<file path="config.mk">
export PLATFORM = ihp-sg13g2
export DESIGN_NAME = wishbone_rr_arbiter_flat
export DESIGN_NICKNAME = d
export VERILOG_FILES = /design/src/rtl/wishbone_rr_arbiter_pkg.sv /design/src/rtl/wishbone_rr_arbiter_if.sv /design/src/rtl/wishbone_rr_arbiter_picker.sv /design/src/rtl/wishbone_rr_arbiter.sv /design/src/flat_wrapper.sv
export SDC_FILE = /design/constraint.sdc
export NUM_CORES = 1
export LEC_CHECK = 0
export BUFFER_PORTS_ARGS = -buffer_cell sg13g2_buf_4
export CELL_PAD_IN_SITES_DETAIL_PLACEMENT = 0
export CELL_PAD_IN_SITES_GLOBAL_PLACEMENT = 1
export CORE_UTILIZATION = 24
export CTS_CLUSTER_SIZE = 8
export DETAILED_ROUTE_END_ITERATION = 10
export PLACE_DENSITY_LB_ADDON = 0.1
export SETUP_SLACK_MARGIN = 0.1
export SYNTH_ARGS = -nofsm -noshare
export SYNTH_HDL_FRONTEND = slang
export SYNTH_SLANG_ARGS = --single-unit
</file>
<file path="constraint.sdc">
create_clock -name clk_i -period 1.45 [get_ports clk_i]
set_input_delay 0.145 -clock clk_i [delete_from_list [all_inputs] [get_ports clk_i]]
set_output_delay 0.145 -clock clk_i [all_outputs]
set_load 0.1 [all_outputs]
</file>
<file path="src/rtl/wishbone_rr_arbiter_pkg.sv">
// Shared types and constants for the round-robin Wishbone arbiter.
package wb_arb_pkg;

  typedef enum logic [1:0] {
    IDLE    = 2'd0,
    OWNED   = 2'd1,
    RELEASE = 2'd2
  } arb_state_t;

  localparam logic [2:0] CTI_CLASSIC = 3'b000;
  localparam logic [2:0] CTI_CONST   = 3'b001;
  localparam logic [2:0] CTI_INC     = 3'b010;
  localparam logic [2:0] CTI_END     = 3'b111;

  // Width of the optional stall watchdog counter.
  localparam int TMO_CNT_W = 16;

endpackage

</file>
<file path="src/rtl/wishbone_rr_arbiter_if.sv">
// Bundles the master-array side and the shared slave side of the arbiter.
// Handshake: a beat is offered while cyc & stb are high and completes on the cycle ack or err is high.
interface wishbone_rr_arbiter_if #(
  parameter int NUM_MASTERS = 4,
  parameter int ADDR_WIDTH  = 32,
  parameter int DATA_WIDTH  = 32,
  parameter int SEL_WIDTH   = DATA_WIDTH / 8
);
  logic [NUM_MASTERS-1:0]            m_cyc_i;
  logic [NUM_MASTERS-1:0]            m_stb_i;
  logic [NUM_MASTERS-1:0]            m_we_i;
  logic [NUM_MASTERS*ADDR_WIDTH-1:0] m_addr_i;
  logic [NUM_MASTERS*DATA_WIDTH-1:0] m_data_i;
  logic [NUM_MASTERS*SEL_WIDTH-1:0]  m_sel_i;
  logic [NUM_MASTERS*3-1:0]          m_cti_i;
  logic [NUM_MASTERS-1:0]            m_ack_o;
  logic [NUM_MASTERS-1:0]            m_err_o;
  logic [DATA_WIDTH-1:0]             m_data_o;
  logic                              s_cyc_o;
  logic                              s_stb_o;
  logic                              s_we_o;
  logic [ADDR_WIDTH-1:0]             s_addr_o;
  logic [DATA_WIDTH-1:0]             s_data_o;
  logic [SEL_WIDTH-1:0]              s_sel_o;
  logic [2:0]                        s_cti_o;
  logic [DATA_WIDTH-1:0]             s_data_i;
  logic                              s_ack_i;
  logic                              s_err_i;

  // The arbiter's own view.
  modport slave (
    input  m_cyc_i, m_stb_i, m_we_i, m_addr_i, m_data_i, m_sel_i, m_cti_i,
    input  s_data_i, s_ack_i, s_err_i,
    output m_ack_o, m_err_o, m_data_o,
    output s_cyc_o, s_stb_o, s_we_o, s_addr_o, s_data_o, s_sel_o, s_cti_o
  );

  // The surrounding masters and slave.
  modport master (
    output m_cyc_i, m_stb_i, m_we_i, m_addr_i, m_data_i, m_sel_i, m_cti_i,
    output s_data_i, s_ack_i, s_err_i,
    input  m_ack_o, m_err_o, m_data_o,
    input  s_cyc_o, s_stb_o, s_we_o, s_addr_o, s_data_o, s_sel_o, s_cti_o
  );
endinterface

</file>
<file path="src/rtl/wishbone_rr_arbiter_picker.sv">
// Combinational round-robin pick: first requester at or after ptr_i, wrapping modulo N.
module rr_priority_picker #(
  parameter int N  = 4,
  parameter int PW = 2
) (
  input  logic [N-1:0]  req_i,
  input  logic [PW-1:0] ptr_i,
  output logic [N-1:0]  pick_o,
  output logic          valid_o
);
  logic [PW:0]   sum;
  logic [PW-1:0] idx;

  always_comb begin
    pick_o  = '0;
    valid_o = 1'b0;
    sum     = '0;
    idx     = '0;
    for (int k = 0; k < N; k++) begin
      sum = {1'b0, ptr_i} + (PW+1)'(k);
      if (sum >= (PW+1)'(N)) sum = sum - (PW+1)'(N);
      idx = sum[PW-1:0];
      if (!valid_o && req_i[idx]) begin
        pick_o[idx] = 1'b1;
        valid_o     = 1'b1;
      end
    end
  end
endmodule

</file>
<file path="src/rtl/wishbone_rr_arbiter.sv">
// Round-robin arbiter sharing one Wishbone slave among NUM_MASTERS masters.
// Optional stall watchdog enabled by defining WB_ARB_TIMEOUT_EN.
module wishbone_rr_arbiter
  import wb_arb_pkg::*;
#(
  parameter int NUM_MASTERS    = 4,
  parameter int ADDR_WIDTH     = 32,
  parameter int DATA_WIDTH     = 32,
  parameter int SEL_WIDTH      = DATA_WIDTH / 8,
  parameter int TIMEOUT_CYCLES = 255
) (
  input  logic                     clk_i,
  input  logic                     rst_i,
  wishbone_rr_arbiter_if.slave     bus,
  output logic [NUM_MASTERS-1:0]   grant_o,
  output logic                     busy_o,
  output arb_state_t               state_o
);
  localparam int PTR_W = (NUM_MASTERS > 1) ? $clog2(NUM_MASTERS) : 1;

  if (NUM_MASTERS < 2 || NUM_MASTERS > 8 || TIMEOUT_CYCLES < 1 ||
      TIMEOUT_CYCLES >= (1 << TMO_CNT_W)) begin : g_bad_cfg
    $error("wishbone_rr_arbiter: unsupported NUM_MASTERS or TIMEOUT_CYCLES");
  end

  arb_state_t             state_q, state_d;
  logic [NUM_MASTERS-1:0] grant_q, grant_d;
  logic [PTR_W-1:0]       ptr_q, ptr_d, ptr_next;
  logic [NUM_MASTERS-1:0] req_eff, pick;
  logic                   pick_valid;
  logic                   timeout_hit;

  logic                   g_cyc, g_stb, g_we;
  logic [ADDR_WIDTH-1:0]  g_addr;
  logic [DATA_WIDTH-1:0]  g_data;
  logic [SEL_WIDTH-1:0]   g_sel;
  logic [2:0]             g_cti;
  logic [PTR_W-1:0]       g_idx;

  rr_priority_picker #(.N(NUM_MASTERS), .PW(PTR_W)) u_picker (
    .req_i   (req_eff),
    .ptr_i   (ptr_q),
    .pick_o  (pick),
    .valid_o (pick_valid)
  );

  // Select the granted master's request slices; all zero when nobody holds a grant.
  always_comb begin
    g_cyc  = 1'b0;
    g_stb  = 1'b0;
    g_we   = 1'b0;
    g_addr = '0;
    g_data = '0;
    g_sel  = '0;
    g_cti  = '0;
    g_idx  = '0;
    for (int i = 0; i < NUM_MASTERS; i++) begin
      if (grant_q[i]) begin
        g_cyc  = bus.m_cyc_i[i];
        g_stb  = bus.m_stb_i[i];
        g_we   = bus.m_we_i[i];
        g_addr = bus.m_addr_i[i*ADDR_WIDTH +: ADDR_WIDTH];
        g_data = bus.m_data_i[i*DATA_WIDTH +: DATA_WIDTH];
        g_sel  = bus.m_sel_i[i*SEL_WIDTH +: SEL_WIDTH];
        g_cti  = bus.m_cti_i[i*3 +: 3];
        g_idx  = PTR_W'(i);
      end
    end
  end

  assign ptr_next = (g_idx == PTR_W'(NUM_MASTERS - 1)) ? '0 : g_idx + PTR_W'(1);

`ifdef WB_ARB_TIMEOUT_EN
  logic [TMO_CNT_W-1:0]   tmo_cnt_q, tmo_cnt_d;
  logic [NUM_MASTERS-1:0] blocked_q, blocked_d;
  logic                   stall;

  always_comb begin
    stall       = (state_q == OWNED) && g_stb && !bus.s_ack_i && !bus.s_err_i;
    timeout_hit = stall && (tmo_cnt_q == TMO_CNT_W'(TIMEOUT_CYCLES - 1));
    tmo_cnt_d   = tmo_cnt_q;
    if (state_q != OWNED || timeout_hit || bus.s_ack_i || bus.s_err_i) tmo_cnt_d = '0;
    else if (stall) tmo_cnt_d = tmo_cnt_q + TMO_CNT_W'(1);
    // A timed-out master stays locked out until it drops cyc.
    blocked_d   = (blocked_q & bus.m_cyc_i) | (timeout_hit ? grant_q : '0);
    req_eff     = bus.m_cyc_i & ~blocked_q;
  end

  always_ff @(posedge clk_i) begin
    if (rst_i) begin
      tmo_cnt_q <= '0;
      blocked_q <= '0;
    end else begin
      tmo_cnt_q <= tmo_cnt_d;
      blocked_q <= blocked_d;
    end
  end
`else
  assign timeout_hit = 1'b0;
  assign req_eff     = bus.m_cyc_i;
`endif

  always_ff @(posedge clk_i) begin
    if (rst_i) begin
      state_q <= IDLE;
      grant_q <= '0;
      ptr_q   <= '0;
    end else begin
      state_q <= state_d;
      grant_q <= grant_d;
      ptr_q   <= ptr_d;
    end
  end

  always_comb begin
    state_d = state_q;
    grant_d = grant_q;
    ptr_d   = ptr_q;
    case (state_q)
      IDLE: begin
        if (pick_valid) begin
          state_d = OWNED;
          grant_d = pick;
        end
      end
      OWNED: begin
        if (!g_cyc || timeout_hit) begin
          state_d = RELEASE;
          grant_d = '0;
          ptr_d   = ptr_next;
        end
      end
      RELEASE: state_d = IDLE;
      default: begin
        state_d = IDLE;
        grant_d = '0;
      end
    endcase
  end

  always_comb begin
    busy_o       = (state_q == OWNED);
    grant_o      = grant_q;
    state_o      = state_q;
    bus.s_cyc_o  = busy_o & g_cyc;
    bus.s_stb_o  = busy_o & g_stb;
    bus.s_we_o   = busy_o & g_we;
    bus.s_addr_o = busy_o ? g_addr : '0;
    bus.s_data_o = busy_o ? g_data : '0;
    bus.s_sel_o  = busy_o ? g_sel  : '0;
    bus.s_cti_o  = busy_o ? g_cti  : '0;
    bus.m_ack_o  = {NUM_MASTERS{bus.s_ack_i & busy_o}} & grant_q;
    bus.m_err_o  = {NUM_MASTERS{(bus.s_err_i | timeout_hit) & busy_o}} & grant_q;
    bus.m_data_o = bus.s_data_i;
  end
endmodule

</file>
<file path="src/flat_wrapper.sv">
// flat-port wrapper written by rule: the top's interface ports become plain ports
module wishbone_rr_arbiter_flat import wb_arb_pkg::*;
#(
  parameter int NUM_MASTERS    = 4,
  parameter int ADDR_WIDTH     = 32,
  parameter int DATA_WIDTH     = 32,
  parameter int SEL_WIDTH      = DATA_WIDTH / 8,
  parameter int TIMEOUT_CYCLES = 255
)
  (clk_i, rst_i, grant_o, busy_o, state_o, bus_m_cyc_i, bus_m_stb_i, bus_m_we_i, bus_m_addr_i, bus_m_data_i, bus_m_sel_i, bus_m_cti_i, bus_s_data_i, bus_s_ack_i, bus_s_err_i, bus_m_ack_o, bus_m_err_o, bus_m_data_o, bus_s_cyc_o, bus_s_stb_o, bus_s_we_o, bus_s_addr_o, bus_s_data_o, bus_s_sel_o, bus_s_cti_o);
  wishbone_rr_arbiter_if #(.NUM_MASTERS(NUM_MASTERS), .ADDR_WIDTH(ADDR_WIDTH), .DATA_WIDTH(DATA_WIDTH), .SEL_WIDTH(SEL_WIDTH)) bus_i ();
  input  logic clk_i;
  input  logic rst_i;
  output logic [NUM_MASTERS-1:0] grant_o;
  output logic busy_o;
  output arb_state_t state_o;
  input wire logic [$bits(bus_i.m_cyc_i)-1:0] bus_m_cyc_i;
  input wire logic [$bits(bus_i.m_stb_i)-1:0] bus_m_stb_i;
  input wire logic [$bits(bus_i.m_we_i)-1:0] bus_m_we_i;
  input wire logic [$bits(bus_i.m_addr_i)-1:0] bus_m_addr_i;
  input wire logic [$bits(bus_i.m_data_i)-1:0] bus_m_data_i;
  input wire logic [$bits(bus_i.m_sel_i)-1:0] bus_m_sel_i;
  input wire logic [$bits(bus_i.m_cti_i)-1:0] bus_m_cti_i;
  input wire logic [$bits(bus_i.s_data_i)-1:0] bus_s_data_i;
  input wire logic [$bits(bus_i.s_ack_i)-1:0] bus_s_ack_i;
  input wire logic [$bits(bus_i.s_err_i)-1:0] bus_s_err_i;
  output wire logic [$bits(bus_i.m_ack_o)-1:0] bus_m_ack_o;
  output wire logic [$bits(bus_i.m_err_o)-1:0] bus_m_err_o;
  output wire logic [$bits(bus_i.m_data_o)-1:0] bus_m_data_o;
  output wire logic [$bits(bus_i.s_cyc_o)-1:0] bus_s_cyc_o;
  output wire logic [$bits(bus_i.s_stb_o)-1:0] bus_s_stb_o;
  output wire logic [$bits(bus_i.s_we_o)-1:0] bus_s_we_o;
  output wire logic [$bits(bus_i.s_addr_o)-1:0] bus_s_addr_o;
  output wire logic [$bits(bus_i.s_data_o)-1:0] bus_s_data_o;
  output wire logic [$bits(bus_i.s_sel_o)-1:0] bus_s_sel_o;
  output wire logic [$bits(bus_i.s_cti_o)-1:0] bus_s_cti_o;
  assign bus_i.m_cyc_i = bus_m_cyc_i;
  assign bus_i.m_stb_i = bus_m_stb_i;
  assign bus_i.m_we_i = bus_m_we_i;
  assign bus_i.m_addr_i = bus_m_addr_i;
  assign bus_i.m_data_i = bus_m_data_i;
  assign bus_i.m_sel_i = bus_m_sel_i;
  assign bus_i.m_cti_i = bus_m_cti_i;
  assign bus_i.s_data_i = bus_s_data_i;
  assign bus_i.s_ack_i = bus_s_ack_i;
  assign bus_i.s_err_i = bus_s_err_i;
  assign bus_m_ack_o = bus_i.m_ack_o;
  assign bus_m_err_o = bus_i.m_err_o;
  assign bus_m_data_o = bus_i.m_data_o;
  assign bus_s_cyc_o = bus_i.s_cyc_o;
  assign bus_s_stb_o = bus_i.s_stb_o;
  assign bus_s_we_o = bus_i.s_we_o;
  assign bus_s_addr_o = bus_i.s_addr_o;
  assign bus_s_data_o = bus_i.s_data_o;
  assign bus_s_sel_o = bus_i.s_sel_o;
  assign bus_s_cti_o = bus_i.s_cti_o;
  wishbone_rr_arbiter #(.NUM_MASTERS(NUM_MASTERS), .ADDR_WIDTH(ADDR_WIDTH), .DATA_WIDTH(DATA_WIDTH), .SEL_WIDTH(SEL_WIDTH), .TIMEOUT_CYCLES(TIMEOUT_CYCLES)) u_core (.clk_i(clk_i), .rst_i(rst_i), .bus(bus_i), .grant_o(grant_o), .busy_o(busy_o), .state_o(state_o));
endmodule
</file>
<file path="ihp-sg13g2_excerpts/config.mk">
# Some lines of ihp-sg13g2/config.mk
# A value set with ?= is a default, which the design's own settings replace.
export DONT_USE_CELLS += \
sg13g2_lgcp_1 \
sg13g2_sighold \
sg13g2_slgcp_1 \
sg13g2_dfrbp_2
export IO_PLACER_V ?= Metal2
export IO_PLACER_H ?= Metal3
export CORE_MARGIN ?= 17.5
export PLACE_DENSITY ?= 0.65
export MIN_ROUTING_LAYER    ?= Metal2
export MAX_ROUTING_LAYER    ?= Metal5
</file>
<file path="ihp-sg13g2_excerpts/tech.lef">
# Some lines of ihp-sg13g2/lef/sg13g2_tech.lef
LAYER Metal2
  TYPE ROUTING ;
  DIRECTION VERTICAL ;
  PITCH 0.48 ;
  WIDTH 0.20 ;
END Metal2
LAYER Metal3
  TYPE ROUTING ;
  DIRECTION HORIZONTAL ;
  PITCH 0.42 ;
  WIDTH 0.20 ;
END Metal3
LAYER Metal4
  TYPE ROUTING ;
  DIRECTION VERTICAL ;
  PITCH 0.48 ;
  WIDTH 0.20 ;
END Metal4
LAYER Metal5
  TYPE ROUTING ;
  DIRECTION HORIZONTAL ;
  PITCH 0.42 ;
  WIDTH 0.20 ;
END Metal5
# Some lines of ihp-sg13g2/lef/sg13g2_stdcell.lef
SITE CoreSite
  CLASS CORE ;
  SIZE 0.48 BY 3.78 ;
END CoreSite
</file>
<file path="ihp-sg13g2_excerpts/setRC.tcl">
# Some lines of ihp-sg13g2/setRC.tcl
# kohm/um and pF/um, for estimates until the routed wires are extracted.
set_layer_rc -layer Metal2 -resistance 2.53519E-03 -capacitance 1.69121E-04
set_layer_rc -layer Metal3 -resistance 1.54329E-03 -capacitance 1.82832E-04
set_layer_rc -layer Metal4 -resistance 6.31424E-04 -capacitance 1.66454E-04
set_layer_rc -layer Metal5 -resistance 6.84051E-04 -capacitance 8.57431E-05
set_wire_rc -signal -resistance 2.07259E-03 -capacitance 1.73072E-04
set_wire_rc -clock -resistance 2.48603E-03 -capacitance 1.44812E-04
</file>
<file path="ihp-sg13g2_excerpts/cells.lib">
/* Excerpt of the cell library that the flow read, with its values unchanged. Cells: for some kinds
   of gate, the type with the most total area after synthesis (run 1). Some cells of the worst setup
   path after synthesis (run 1) are included. Delay tables are given for some arcs of that path.
   Other cells, attributes and tables are omitted. */
/* ihp-sg13g2/lib/sg13g2_stdcell_typ_1p20V_25C.lib */
library (sg13g2_stdcell_typ_1p20V_25C) {
  delay_model : table_lookup;
  capacitive_load_unit (1,pf);
  leakage_power_unit : "1pW";
  time_unit : "1ns";
  voltage_unit : "1V";
  input_threshold_pct_fall : 50;
  input_threshold_pct_rise : 50;
  nom_temperature : 25;
  nom_voltage : 1.2;
  output_threshold_pct_fall : 50;
  output_threshold_pct_rise : 50;
  slew_lower_threshold_pct_fall : 20;
  slew_lower_threshold_pct_rise : 20;
  slew_upper_threshold_pct_fall : 80;
  slew_upper_threshold_pct_rise : 80;
  operating_conditions (sg13g2_stdcell_typ_1p20V_25C) {
    process : 1;
    temperature : 25;
    voltage : 1.2;
  }
  lu_table_template (TIMING_DELAY_7x7ds1) {
    variable_1 : input_net_transition;
    variable_2 : total_output_net_capacitance;
  }
  cell (sg13g2_a221oi_1) {
    area : 14.5152;
    cell_leakage_power : 157.856;
    pin (Y) {
      direction : "output";
      function : "!((A1*A2)+(B1*B2)+C1)";
      max_capacitance : 0.3;
    }
    pin (A1) {
      direction : "input";
      capacitance : 0.00296655;
    }
    pin (A2) {
      direction : "input";
      capacitance : 0.00300247;
    }
    pin (B1) {
      direction : "input";
      capacitance : 0.00292453;
    }
    pin (B2) {
      direction : "input";
      capacitance : 0.00302059;
    }
    pin (C1) {
      direction : "input";
      capacitance : 0.0028559;
    }
  }
  cell (sg13g2_dfrbpq_1) {
    area : 48.9888;
    pin (Q) {
      direction : "output";
      function : "IQ";
      max_capacitance : 0.3;
      timing () {
        related_pin : "CLK";
        timing_sense : non_unate;
        timing_type : rising_edge;
        cell_rise (TIMING_DELAY_7x7ds1) {
          index_1 ("0.0186, 0.0966, 0.174, 0.3294, 0.6408, 1.263, 2.5074");
          index_2 ("0.001, 0.0234, 0.039, 0.0648, 0.108, 0.18, 0.3");
          values ( \
            "0.156312, 0.221556, 0.264872, 0.336742, 0.456284, 0.655461, 0.98727", \
            "0.193883, 0.259702, 0.303134, 0.374646, 0.494267, 0.693571, 1.02603", \
            "0.219552, 0.28525, 0.328671, 0.400172, 0.519756, 0.718981, 1.05283", \
            "0.258003, 0.323679, 0.367198, 0.438686, 0.558207, 0.75734, 1.0894", \
            "0.313349, 0.378983, 0.422406, 0.494019, 0.613563, 0.812697, 1.14462", \
            "0.389671, 0.455303, 0.498808, 0.570266, 0.689911, 0.889149, 1.22102", \
            "0.492522, 0.55849, 0.601935, 0.673454, 0.793027, 0.992345, 1.32417" \
          );
        }
      }
    }
    pin (CLK) {
      direction : "input";
      capacitance : 0.00276968;
    }
    pin (D) {
      direction : "input";
      capacitance : 0.00141962;
    }
    pin (RESET_B) {
      direction : "input";
      capacitance : 0.00508666;
    }
    ff (IQ,IQN) {
      clear : "RESET_B'";
      clocked_on : "CLK";
      next_state : "D";
    }
  }
  cell (sg13g2_nand2b_1) {
    area : 9.072;
    cell_leakage_power : 128.618;
    pin (Y) {
      direction : "output";
      function : "!(!A_N*B)";
      max_capacitance : 0.3;
      timing () {
        related_pin : "B";
        timing_sense : negative_unate;
        timing_type : combinational;
        cell_fall (TIMING_DELAY_7x7ds1) {
          index_1 ("0.0186, 0.0966, 0.174, 0.3294, 0.6408, 1.263, 2.5074");
          index_2 ("0.001, 0.0234, 0.039, 0.0648, 0.108, 0.18, 0.3");
          values ( \
            "0.0378554, 0.132506, 0.196462, 0.302053, 0.478916, 0.773413, 1.26427", \
            "0.0611691, 0.167966, 0.232847, 0.338875, 0.515902, 0.81089, 1.30158", \
            "0.0754259, 0.198831, 0.266945, 0.37446, 0.551809, 0.846785, 1.33795", \
            "0.0940075, 0.24977, 0.326231, 0.441276, 0.622631, 0.918241, 1.40941", \
            "0.118875, 0.329258, 0.423382, 0.556032, 0.754215, 1.0608, 1.55492", \
            "0.15409, 0.447406, 0.570418, 0.737968, 0.97323, 1.31611, 1.83709", \
            "0.205912, 0.609021, 0.783527, 1.00924, 1.31097, 1.72908, 2.32408" \
          );
        }
      }
    }
    pin (A_N) {
      direction : "input";
      capacitance : 0.00224218;
    }
    pin (B) {
      direction : "input";
      capacitance : 0.00302537;
    }
  }
  cell (sg13g2_nor2b_1) {
    area : 9.072;
    cell_leakage_power : 130.258;
    pin (Y) {
      direction : "output";
      function : "!(A+!B_N)";
      max_capacitance : 0.3;
    }
    pin (A) {
      direction : "input";
      capacitance : 0.00292348;
    }
    pin (B_N) {
      direction : "input";
      capacitance : 0.00226593;
    }
  }
}
</file>
# Yosys cells after proc, flatten, opt, wreduce, memory -nomap -nowiden
# Cells that the tools add are included.
[totals]
reg_bits = 8
out_inout_bits = 121
wordCells = 124
[op_classes]
n_addsub = 8
magnitude_cmp = 12
eq_ne = 5
mux = 70
bitwise = 12
reduce_logical = 14
[op_table]
columns = ["cell", "count"]
rows = [
  ["2-to-1 mux 32 bit", 10],
  ["2-to-1 mux 4 bit", 11],
  ["2-to-1 mux 1 bit", 25],
  ["2-to-1 mux 2 bit", 9],
  ["2-to-1 mux 3 bit", 5],
  ["less-than comparator 2 x 3 -> 1 bit, second input constant", 4],
  ["bitwise OR 4 bit", 3],
  ["one-hot mux 4 bit (3 select lines)", 1],
  ["greater-or-equal comparator 3 bit, second input constant", 3],
  ["AND 4 bit", 2],
  ["binary-select mux 1 bit (select 2 bit)", 4],
  ["demux 1 bit (select 2 bit)", 4],
  ["greater-or-equal comparator 2 x 1 -> 1 bit, second input constant", 4],
  ["subtractor 2 x 1 -> 2 bit, second input constant", 4],
  ["logical AND 1 bit", 7],
  ["adder 2 x 2 -> 3 bit, second input constant", 2],
  ["AND 1 bit", 5],
  ["== test 2 bit, second input constant", 2],
  ["one-hot mux 2 bit (2 select lines)", 1],
  ["AND reduction 2 bit", 2],
  ["adder 2 x 1 -> 3 bit, second input constant", 1],
  ["greater-or-equal comparator 2 x 3 -> 1 bit, second input constant", 1],
  ["zero test 1 bit", 3],
  ["AND reduction 3 bit", 1],
  ["other kinds (6)", 7],
]

# Longest topological paths before layout
# Gate-level depths: netlist (run 1).
[logic_depth]
depth_word = 16
mapped_depth = 7

# By module
# From an unflattened synthesis (run 1), not the netlist that was laid out.
[hier_totals]
hier_cells = 545
area_unflattened_um2 = 5550.2
[modules_own_cells]
columns = ["module", "n_inst", "cells_each", "area_per_inst_um2", "seq_area_each_um2"]
rows = [
  ["wishbone_rr_arbiter", 1, 523, 5350.7, 391.9],
  ["rr_priority_picker", 1, 22, 199.6, 0.0],
]

# Least setup slack after synthesis (run 1)
# OpenSTA, ideal clock, no wires.
[synth_path]
path_kind = "register to output"
start = "register u_core.state_q[1], in the netlist u_core.state_o[1]"
end = "output bus_s_addr_o[10]"
arrival_ps = 1672
required_time_ps = 1305
setup_slack_ps = -367
stages_incl_launch_ff = 6
n_path_buf = 1
cell_sequence = "dfrbpq_1 > nand2b_2 > inv_2 > buf_1 > nand3_1 > nand2b_1"
[synth_via]
elab_chain_len = 2
[synth_rtl]
columns = ["element", "line", "rtl"]
rows = [
  ["start, declared", "wishbone_rr_arbiter.sv:26", "arb_state_t state_q, state_d;"],
  ["start signal, assigned", "wishbone_rr_arbiter.sv:109", "state_q <= state_d;"],
  ["== test 2 x 1 -> 1 bit", "wishbone_rr_arbiter.sv:142", "busy_o = (state_q == OWNED);"],
  ["named net busy_o", "flat_wrapper.sv:15", "output logic busy_o;"],
  ["2-to-1 mux 32 bit", "wishbone_rr_arbiter.sv:148", "bus.s_addr_o = busy_o ? g_addr : '0;"],
  ["end, declared", "flat_wrapper.sv:33", "output wire logic [$bits(bus_i.s_addr_o)-1:0] bus_s_addr_o;"],
]
# The timed path passes the listed nets, and every way through them passes these cells.

# Worst setup path after layout (run 1)
[layout_path]
start = "register u_core.state_q[1], in the netlist u_core.state_o[1]"
end = "output bus_s_cyc_o"
[layout_via]
elab_chain_len = 2
[layout_rtl]
columns = ["element", "line", "rtl"]
rows = [
  ["== test 2 x 1 -> 1 bit", "wishbone_rr_arbiter.sv:142", ""],
  ["AND 1 bit", "wishbone_rr_arbiter.sv:145", "bus.s_cyc_o = busy_o & g_cyc;"],
  ["end, declared", "flat_wrapper.sv:30", "output wire logic [$bits(bus_i.s_cyc_o)-1:0] bus_s_cyc_o;"],
]
# No other way between the ends.

# The excerpt's cells in the synthesized netlist (run 1)
[synth_cells_by_type]
columns = ["cell", "count", "total_area_um2"]
rows = [
  ["a221oi_1", 74, 1074.1],
  ["nand2b_1", 79, 716.7],
  ["nor2b_1", 75, 680.4],
  ["dfrbpq_1", 8, 391.9],
  ["types not in the excerpt (27)", 307, 2917.5],
  ["all cells", 543, 5780.6],
]

# Slew, load and delay along the worst setup path after synthesis (run 1)
# OpenSTA, ideal clock, no wires.
[synth_path_start]
path_kind = "register to output"
launch_clock_arrival_ns = 0.0000
[synth_arcs]
columns = ["cell", "pins", "edge_in_out", "in_slew_ns", "load_cap_pF", "arc_delay_ns", "t_out_ns"]
rows = [
  ["dfrbpq_1", "CLK to Q", "rise to rise", 0.0000, 0.1104, 0.4539, 0.4539],
  ["nand2b_2", "A_N to Y", "rise to rise", 0.4520, 0.0114, 0.2114, 0.6653],
  ["inv_2", "A to Y", "rise to fall", 0.0861, 0.0158, 0.0575, 0.7228],
  ["buf_1", "A to X", "fall to fall", 0.0413, 0.1257, 0.3456, 1.0684],
  ["nand3_1", "C to Y", "fall to rise", 0.3873, 0.0031, 0.1215, 1.1899],
  ["nand2b_1", "B to Y", "rise to fall", 0.0950, 0.1000, 0.4824, 1.6723],
]
[synth_capture]
arrival_ns = 1.6723
required_time_ns = 1.3050
setup_slack_ns = -0.3673

==> impl_metrics.env, run 1 <==
export IMPL_final_max_slew_viol_count=0
export IMPL_ctsHtreeMaxLevel=1
export IMPL_setup_tns_ps=0
export IMPL_yosysUniqueCellTypes=31
export IMPL_synthTopCellsByCount="nand2b_1 (79), nand3_1 (75), nor2b_1 (75)"
export IMPL_synth_flop_cell="dfrbpq_1"
export IMPL_start_util=0.247
export IMPL_vias=5451
export IMPL_die_h_um=190
export IMPL_netlist_instances=543
export IMPL_clk_pin_slew_ps=20
export IMPL_dr_wl_metal3_mm=14.6
export IMPL_drive_gt1_frac=0.553
export IMPL_fin_crit_sh=0.919
export IMPL_crit_path_start_kind="flop"
export IMPL_vias_per_cell=5.70
export IMPL_tightest_slew_ps=246
export IMPL_critPathKind="flop to output pin"
export IMPL_switchingPower_w=0.00142
export IMPL_hold_viol_final=0
export IMPL_path_max_fanout=2
export IMPL_reg2reg_setup_slack_ps=240
export IMPL_wl_metal4_um=931
export IMPL_slew_headroom=0.902
export IMPL_clock_fmax_mhz=750
export IMPL_end_kind="output pin"
export IMPL_clock_skew_ps=0.695
export IMPL_instances_no_fill=957
export IMPL_rr_worst_depth=9
export IMPL_p_clk_frac=0.069
export IMPL_syn_avg_cell_area_um2=10.6
export IMPL_ioPinCount=453
export IMPL_fp_dieW_um=190
export IMPL_vdd_ir_drop_worst_mv=4.29
export IMPL_synth_top_area_frac=0.186
export IMPL_routedWlPerCell_um=33.1
export IMPL_nWellTaps=0
export IMPL_postRouteAntennaNets=0
export IMPL_grtUsageTotal=0.109
export IMPL_fin_crit_ps=1330
export IMPL_hpwl_mm=27.7
export IMPL_cts_tree="done"
export IMPL_diodes=0
export IMPL_drv_fanout=0
export IMPL_p_leak_nw=801
export IMPL_worstPathArrival_ps=1190
export IMPL_maxCapViolations=0
export IMPL_portBuffers=388
export IMPL_startpoint="u_core.state_o[1]"
export IMPL_worstHoldPathType="input pin to flop"
export IMPL_drtPass1Iterations=5
export IMPL_whs_ps=181
export IMPL_synth_most_common_cell="nand2b_1"
export IMPL_fin_nets=1291
export IMPL_yosysSeqAreaShare=0.0678
export IMPL_die_area_um2=36200
export IMPL_synth_area_um2=5780
export IMPL_cts_buffers=3
export IMPL_core_area_um2=23400
export IMPL_clkLatencyLatePin_ps=120
export IMPL_rows=40
export IMPL_grt_first_pass_wirelength_mm=44.3
export IMPL_synth_seq_cells=8
export IMPL_antenna_found_initial=0
export IMPL_wirelength_mm=31.6
export IMPL_fillers=1362
export IMPL_ys_warn_count=1
export IMPL_clockBufferDepth=2
export IMPL_utilization=0.554
export IMPL_grt_pass1_vias=5579
export IMPL_yosys_area_top_type="a221oi_1"
export IMPL_worstPathRequired_ps=1310
export IMPL_rr_startpoint="u_core.state_o[1]"
export IMPL_rr_endpoint="u_core.grant_o[0]"
export IMPL_drtIter0Drc=390
export IMPL_p_sw_frac=0.456
export IMPL_rsz0062_at_grt="true"
export IMPL_drc=0
export IMPL_wl_metal2_mm=16.1
export IMPL_cts_num_sinks=8
export IMPL_crit_end="bus_s_cyc_o"
export IMPL_netlist_top_cells_area="a221oi_1 (19%), nand2b_1 (12%), nand3_1 (12%)"
export IMPL_syn2layout_area_growth_pct=124
export IMPL_root_buffer="buf_8"
export IMPL_power_frac_seq=0.112
export IMPL_combPwrFrac=0.819
export IMPL_power_density_nw_per_um2=241
export IMPL_place_inst=940
export IMPL_outcome="complete, no violations"
export IMPL_internal_power_w=0.00170
export IMPL_gp_congestion=0.629
export IMPL_setup_viol=0
export IMPL_gr_total_overflow=0
export IMPL_grt_max_degree=9
export IMPL_worstHoldPathCells=2
==> layout make-up <==
type / instances / area, µm² / share of cell area
Sequential cell: 8 / 403 / 0.0311
Timing Repair Buffer: 499 / 7540 / 0.582
Tie cell: 8 / 58.1 / 0.00448
Clock buffer: 3 / 70.8 / 0.00546
Multi-Input combinational cell: 433 / 4850 / 0.374
Inverter: 6 / 38.1 / 0.00294
==> how the worst min path moves through the flow <==
stage,startpoint,endpoint
final,rst_i,u_core.state_o[1]
after global routing,rst_i,u_core.state_o[1]
after CTS,rst_i,u_core.state_o[1]
after detailed placement,u_core.state_o[1],u_core.state_o[0]
after global placement,u_core.state_o[1],u_core.state_o[0]
after floorplan,bus_m_cyc_i[1],u_core.grant_o[1]
==> per-stage QoR <==
stage	total power (W)	cell area [µm²]	setup slack, ps
5_1_grt	0.00327	13000	41.8
2_1_floorplan	0.00182	5910	-42.3
3_5_place_dp	0.00248	11400	91.3
4_1_cts	0.00288	12100	67.7
3_3_place_gp	0.00246	11400	126
6_report	0.00312	13000	117
==> metal layers <==
metal   vias up  share of wire  global-route usage
Metal1     2773              -                   -
Metal2     2505           0.51               0.260
Metal3      167           0.46               0.183
Metal4        6          0.029            0.000862
Metal5        -        0.00088                   0
==> registers in the layout, summed over array words and instances, names as in the netlist <==
| name | cells |
|---|---|
| u_core.state_o | 2 |
| u_core.ptr_q | 2 |
| u_core.grant_o | 4 |
==> timing repair <==
item,CTS,global route
hold buffers,0,0
setup buffers,2,12
gates resized for setup,84,116
pin swaps,1,17
endpoints found under the setup margin,73,73
==> cells by family (layout without fill, tap and decap cells) <==
logic type | after synthesis | in the layout | share of synthesized area
simple gates | 340 | 340 | 0.549
buf+inv | 101 | 508 | 0.162
compound gates | 91 | 91 | 0.214
flops | 8 | 8 | 0.0678
mux | 2 | 2 | 0.00628
other cells | 1 | 8 | 0.00126
==> critical path, stage by stage (launching register included) <==
cell      delay, ps
dfrbpq_2        180
nand2b_2        120
buf_1            90
buf_1            60
buf_1            60
buf_1            60
buf_1            70
a221oi_1        120
and2_1          140
buf_4           160
==> power by group through the flow <==
stage,combinational [W],sequential [W],clock [W]
2_1_floorplan,0.00142,0.000401,0
3_3_place_gp,0.00211,0.000353,0
3_5_place_dp,0.00212,0.000355,0
4_1_cts,0.00230,0.000353,0.000221
5_1_grt,0.00268,0.000352,0.000235
6_report,0.00256,0.000349,0.000216
==> placed cells by master, fill, tap and decap left out, types with 5 or more instances in the layout <==
master    instances
nor2b_1          75
nor2_1            5
inv_1             5
nand3_1          75
nand2b_2         14
and2_1           14
a21oi_1           6
buf_8            86
dfrbpq_2          6
tiehi             8
nand2b_1         67
buf_4           329
buf_2            31
o21ai_1           8
nor3_2           56
a221oi_1         74
nor3_1           20
buf_1            53
(Power assumes the default switching activity.)
==> run 2, diff against run 1 <==
Settings changed: CELL_PAD_IN_SITES_DETAIL_PLACEMENT 0 to not set, CELL_PAD_IN_SITES_GLOBAL_PLACEMENT 1 to not set, CORE_UTILIZATION 24 to 40, PLACE_DENSITY set to 0.9, PLACE_DENSITY_LB_ADDON 0.1 to not set.
==> run 2 against run 1 <==
  * The run now ends with negative setup slack unresolved
  * Fmax fell by 8.7%
  * Critical path type unchanged
  * Routed wire length rose by 28%
  * Clock skew is 1.1 ps higher
  * Via count increased by 28%
  * Largest power group unchanged
  * Design area rose by 2.2%
  * Register-to-register slack worse by 160 ps
  * Largest cell class unchanged
  * Hold slack worse by 20 ps
  * Die area is 33% lower
  * Non-clock buffer count grew 13
  * Clock-buffer cell count unchanged
  * Combinational power is 8.6% higher
==> impl_metrics.env, run 2 (same netlist as run 1, synthesis figures left out) <==
export IMPL_vias=6965
export IMPL_most_common_layout_cells="buf_4 (323), buf_8 (92), nand3_1 (75)"
export IMPL_hold_viol_final=0
export IMPL_portBuffers=388
export IMPL_ctsHtreeMaxLevel=1
export IMPL_core_area_um2=14000
export IMPL_fp_dieW_um=155
export IMPL_maxCapViolations=0
export IMPL_drive_gt1_frac=0.558
export IMPL_drtIter0Drc=1066
export IMPL_p_leak_nw=277
export IMPL_worstPathRequired_ps=1310
export IMPL_power_density_nw_per_um2=247
export IMPL_clock_skew_ps=1.75
export IMPL_outcome="finished, violations left"
export IMPL_nWellTaps=0
export IMPL_path_max_fanout=8
export IMPL_worstHoldPathType="input pin to flop"
export IMPL_cts_tree="done"
export IMPL_drc=0
export IMPL_violations="negative setup slack"
export IMPL_postRouteAntennaNets=0
export IMPL_final_max_slew_viol_count=0
export IMPL_clock_fmax_mhz=685
export IMPL_gr_total_overflow=0
export IMPL_cts_buffers=3
export IMPL_grtUsageTotal=0.176
export IMPL_start_util=0.413
export IMPL_syn2layout_area_growth_pct=129
export IMPL_wirelength_mm=40.6
export IMPL_clkLatencyLatePin_ps=170
export IMPL_fin_crit_ps=1460
export IMPL_root_buffer="buf_4"
export IMPL_worstPathArrival_ps=1310
export IMPL_tightest_slew_ps=272
export IMPL_hpwl_mm=27.2
export IMPL_clk_pin_slew_ps=40
export IMPL_fillers=266
export IMPL_fin_nets=1304
export IMPL_power_total_w=0.00327
export IMPL_rsz0062_at_grt="true"
export IMPL_slew_headroom=0.892
export IMPL_cts_num_sinks=8
export IMPL_grt_first_pass_wirelength_mm=46.9
export IMPL_vias_per_cell=7.18
export IMPL_routedWlPerCell_um=41.9
export IMPL_drtPass1Iterations=5
export IMPL_fin_crit_sh=1.01
export IMPL_ioPinCount=453
export IMPL_layout_commonest_cell="buf_4"
export IMPL_critPathKind="flop to output pin"
export IMPL_vdd_ir_drop_worst_mv=3.37
export IMPL_die_h_um=155
export IMPL_rows=31
export IMPL_diodes=0
export IMPL_largest_reg_flops=4
export IMPL_gp_congestion=0.632
export IMPL_grt_pass1_vias=5793
export IMPL_die_area_um2=24100
export IMPL_grt_max_degree=9
export IMPL_crit_path_start_kind="flop"
export IMPL_clockBufferDepth=2
export IMPL_setup_viol=1
export IMPL_drv_fanout=0
export IMPL_timing_final_ws_setup_ps=-9.42
export IMPL_utilization=0.945
export IMPL_antenna_found_initial=0
export IMPL_end_kind="output pin"
[run 2: changes by cell type in the layout (fill, tap and decap cells not counted), moves of 4 or more]
cell | previous run | this run
nor3_1 | 20 | 31
nor3_2 | 56 | 45
buf_2 | 31 | 40
nand2b_1 | 67 | 60
nand2b_2 | 14 | 21
buf_4 | 329 | 323
buf_8 | 86 | 92
buf_16 | 3 | 7
[run 2: per-layer routing]
layer / share of wire / GRT usage / routed length (µm) / up-vias
Metal5: 0.0053 / 0 / 215 / -
Metal4: 0.15 / 0.0152 / 6050 / 29
Metal3: 0.42 / 0.277 / 16900 / 831
Metal2: 0.43 / 0.431 / 17400 / 3309
Metal1: - / - / - / 2796
[run 2: cell type report]
| cell class | instances | area (µm²) | area share |
|---|---|---|---|
| clock buffers | 3 | 43.5 | 0.00329 |
| inverters | 6 | 38.1 | 0.00288 |
| multi-input cells | 433 | 4810 | 0.364 |
| flip-flops and latches | 8 | 403 | 0.0304 |
| tie cells | 8 | 58.1 | 0.00439 |
| repair buffers | 512 | 7880 | 0.595 |
[run 2: stage by stage]
stage	TNS, ps	instances	instance area [µm²]	hold WS, ps	setup WS (ps)
2_1_floorplan	-1850	550	5910	246	-42.3
5_1_grt	-326	970	13200	165	-69.3
4_1_cts	0	954	12300	147	91.7
3_3_place_gp	0	948	11400	278	174
6_report	-9.42	970	13200	161	-9.42
3_5_place_dp	0	948	11400	286	110
[run 2: path summary, 6_finish.rpt]
check	from	end	slack, ps	depth (start not counted)
min	rst_i	u_core.state_o[0]	160	2
max reg2reg	u_core.grant_o[1]	u_core.grant_o[2]	80	8
max	u_core.grant_o[1]	bus_s_addr_o[16]	-9	8
min reg2reg	u_core.state_o[1]	u_core.state_o[0]	350	2
[run 2: critical path, cell delays in order, from the launching register on]
cell	delay (ps)
dfrbpq_2	220
buf_1	100
buf_8	90
buf_4	100
buf_2	100
a221oi_1	210
nor3_2	70
nand2b_2	130
buf_8	120
[run 2: timing repair]
action / CTS / global route
pin swaps: 2 / 16
hold buffers: 0 / 0
gates cloned: 0 / 0
resized for setup: 125 / 114
setup endpoints to repair: 82 / 82
setup buffers: 3 / 16
[run 2: where the power goes]
part / switching [W] / total, W / internal, W
logic: 0.00148 / 0.00278 / 0.00130
registers: 0.0000206 / 0.000352 / 0.000332
clock network: 0.0000601 / 0.000136 / 0.0000759
==> run 3, diff against run 2 <==
Settings changed: CORE_UTILIZATION 40 to 33, CTS_BUF_LIST set to sg13g2_buf_8, PLACE_DENSITY 0.9 to 0.79.
Clock period 1.45 ns to 1.3 ns, I/O delays scaled along.
==> run 3 against run 2 <==
  * The run still ends with negative setup slack unresolved
  * Sequential share of layout area down 0.22 points
  * Clock-buffer cell count unchanged
  * Via count down 12%
  * Worst setup slack worse by 45 ps
  * Design area up 7.8%
  * Die area up 16%
  * Utilization down 10 points
  * Non-clock buffer count up 13
  * Sequential power up 9.9%
  * Sequential cell count unchanged
  * Clock power up 80%
==> impl_metrics.env, run 3 (same netlist as run 1, synthesis figures left out) <==
export IMPL_drc=0
export IMPL_clock_fmax_mhz=738
export IMPL_drtIter0Drc=613
export IMPL_crit_path_start_kind="flop"
export IMPL_clockBufferDepth=2
export IMPL_rows=34
export IMPL_grt_first_pass_wirelength_mm=46.9
export IMPL_syn2layout_area_growth_pct=147
export IMPL_worstHoldPathType="input pin to flop"
export IMPL_antenna_found_initial=0
export IMPL_routedWlPerCell_um=36.9
export IMPL_fillers=555
export IMPL_gr_total_overflow=0
export IMPL_cts_tree="done"
export IMPL_gp_congestion=0.626
export IMPL_rr_worst_depth=5
export IMPL_final_max_slew_viol_count=0
export IMPL_fin_crit_ps=1350
export IMPL_end_kind="output pin"
export IMPL_critical_path_top_delay_family="simple AND/OR/NAND/NOR gates"
export IMPL_worstPathArrival_ps=1220
export IMPL_fp_dieW_um=167
export IMPL_clock_skew_ps=4.67
export IMPL_hold_viol_final=0
export IMPL_wirelength_mm=36.3
export IMPL_power_total_w=0.00409
export IMPL_setup_tns_ps=-447
export IMPL_p_leak_nw=401
export IMPL_tightest_slew_ps=233
export IMPL_rsz0062_at_grt="true"
export IMPL_largest_reg_flops=4
export IMPL_worstHoldPathCells=3
export IMPL_root_buffer="buf_8"
export IMPL_vias=6151
export IMPL_ctsHoldBuffers=0
export IMPL_cts_num_sinks=8
export IMPL_die_area_um2=28000
export IMPL_grtUsagemetal4=0.00374
export IMPL_slew_headroom=0.907
export IMPL_fin_crit_sh=1.04
export IMPL_instances_no_fill=984
export IMPL_worstPathRequired_ps=1170
export IMPL_place_inst=946
export IMPL_diodes=0
export IMPL_setup_viol=23
export IMPL_vias_per_cell=6.25
export IMPL_cp_common_cell="buf_8"
export IMPL_cp_num_cells=9
export IMPL_grtUsageTotal=0.151
export IMPL_layout_commonest_cell="buf_4"
export IMPL_critPathKind="flop to output pin"
export IMPL_outcome="finished, violations left"
export IMPL_clkLatencyLatePin_ps=130
export IMPL_ioPinCount=453
export IMPL_timing_final_ws_setup_ps=-54.4
export IMPL_vdd_ir_drop_worst_mv=6.30
export IMPL_most_common_layout_cells="buf_4 (313), buf_8 (106), nand3_1 (75)"
export IMPL_final_cell_area_um2=14300
export IMPL_busiest_layer="Metal2"
export IMPL_ctsHtreeMaxLevel=1
export IMPL_maxCapViolations=0
export IMPL_cts_buffers=3
export IMPL_dpl_cell_area_um2=11500
export IMPL_gr_usage_metal3=0.230
export IMPL_violations="negative setup slack"
export IMPL_gr_usage_metal2=0.387
export IMPL_path_max_fanout=8
export IMPL_core_area_um2=17000
export IMPL_drive_gt1_frac=0.593
export IMPL_hpwl_mm=27.4
export IMPL_nWellTaps=0
export IMPL_postRouteAntennaNets=0
export IMPL_worst_path_buf_inv=5
export IMPL_worstPathCellList="nand2b_2, inv_4, nand2b_2, buf_8, buf_16, buf_8, nor3_2, nand2b_1, buf_8"
export IMPL_place_ws_ps=1.76
export IMPL_die_h_um=167
export IMPL_grt_max_degree=9
export IMPL_power_density_nw_per_um2=286
export IMPL_critical_path_max_stage_delay_ps=180
export IMPL_fin_nets=1317
export IMPL_drtPass1Iterations=5
export IMPL_crit_slowest_cell="dfrbpq_2"
export IMPL_drv_fanout=0
export IMPL_clk_pin_slew_ps=30
export IMPL_grt_pass1_vias=5697
export IMPL_start_util=0.341
export IMPL_portBuffers=388
run 3: cell count changes in the layout (fill, tap and decap cells not counted):
cell,change
buf_16,+17
nor3_1,-16
nor3_2,+16
buf_8,+14
buf_4,-10
and2_1,-8
and2_2,+8
buf_1,-4
buf_2,-4
nand2b_1,-2
nand2b_2,+2
inv_1,+1
run 3: path summary, 6_finish.rpt:
path                                          end  slack, ps              start
worst max-delay path              bus_s_data_o[4]        -50  u_core.state_o[1]
worst min-delay path            u_core.grant_o[1]        250     bus_m_cyc_i[1]
worst max register to register  u_core.grant_o[0]        190  u_core.grant_o[3]
worst min register to register  u_core.state_o[0]        400  u_core.state_o[1]
run 3: metrics by stage:
stage           util  hold WS (ps)
2_1_floorplan      -           231
3_3_place_gp   0.677           260
3_5_place_dp   0.677           260
4_1_cts        0.776           237
5_1_grt        0.841           257
6_report       0.841           251
run 3: layout make-up:
cell class / count / area (µm²) / share of cell area
Tie cell: 8 / 58.1 / 0.00407
Clock inverter: 1 / 5.44 / 0.000381
Clock buffer: 3 / 70.8 / 0.00496
Inverter: 6 / 38.1 / 0.00267
Timing Repair Buffer: 525 / 8740 / 0.613
Multi-Input combinational cell: 433 / 4950 / 0.347
Sequential cell: 8 / 403 / 0.0282
run 3: worst min-delay path, cell delays in order:
cell and delay [ps]:
buf_4 70, nand4_1 70, o21ai_1 60
run 3: power breakdown:
part / internal [W] / total [W] / switching, W
clock: 0.000172 / 0.000245 / 0.0000732
sequential: 0.000371 / 0.000387 / 0.0000153
combinational: 0.00179 / 0.00346 / 0.00167
run 3: metal layers:
metal | wire, µm | part of all wire
Metal3 | 15400 | 0.42
Metal4 | 2440 | 0.067
Metal5 | 18 | 0.00050
Metal2 | 18400 | 0.51
run 3: what timing repair did:
action / in CTS / in global routing
pin swaps: 26 / 54
setup endpoints to repair: 81 / 88
resized for setup: 191 / 108
setup buffers: 14 / 20
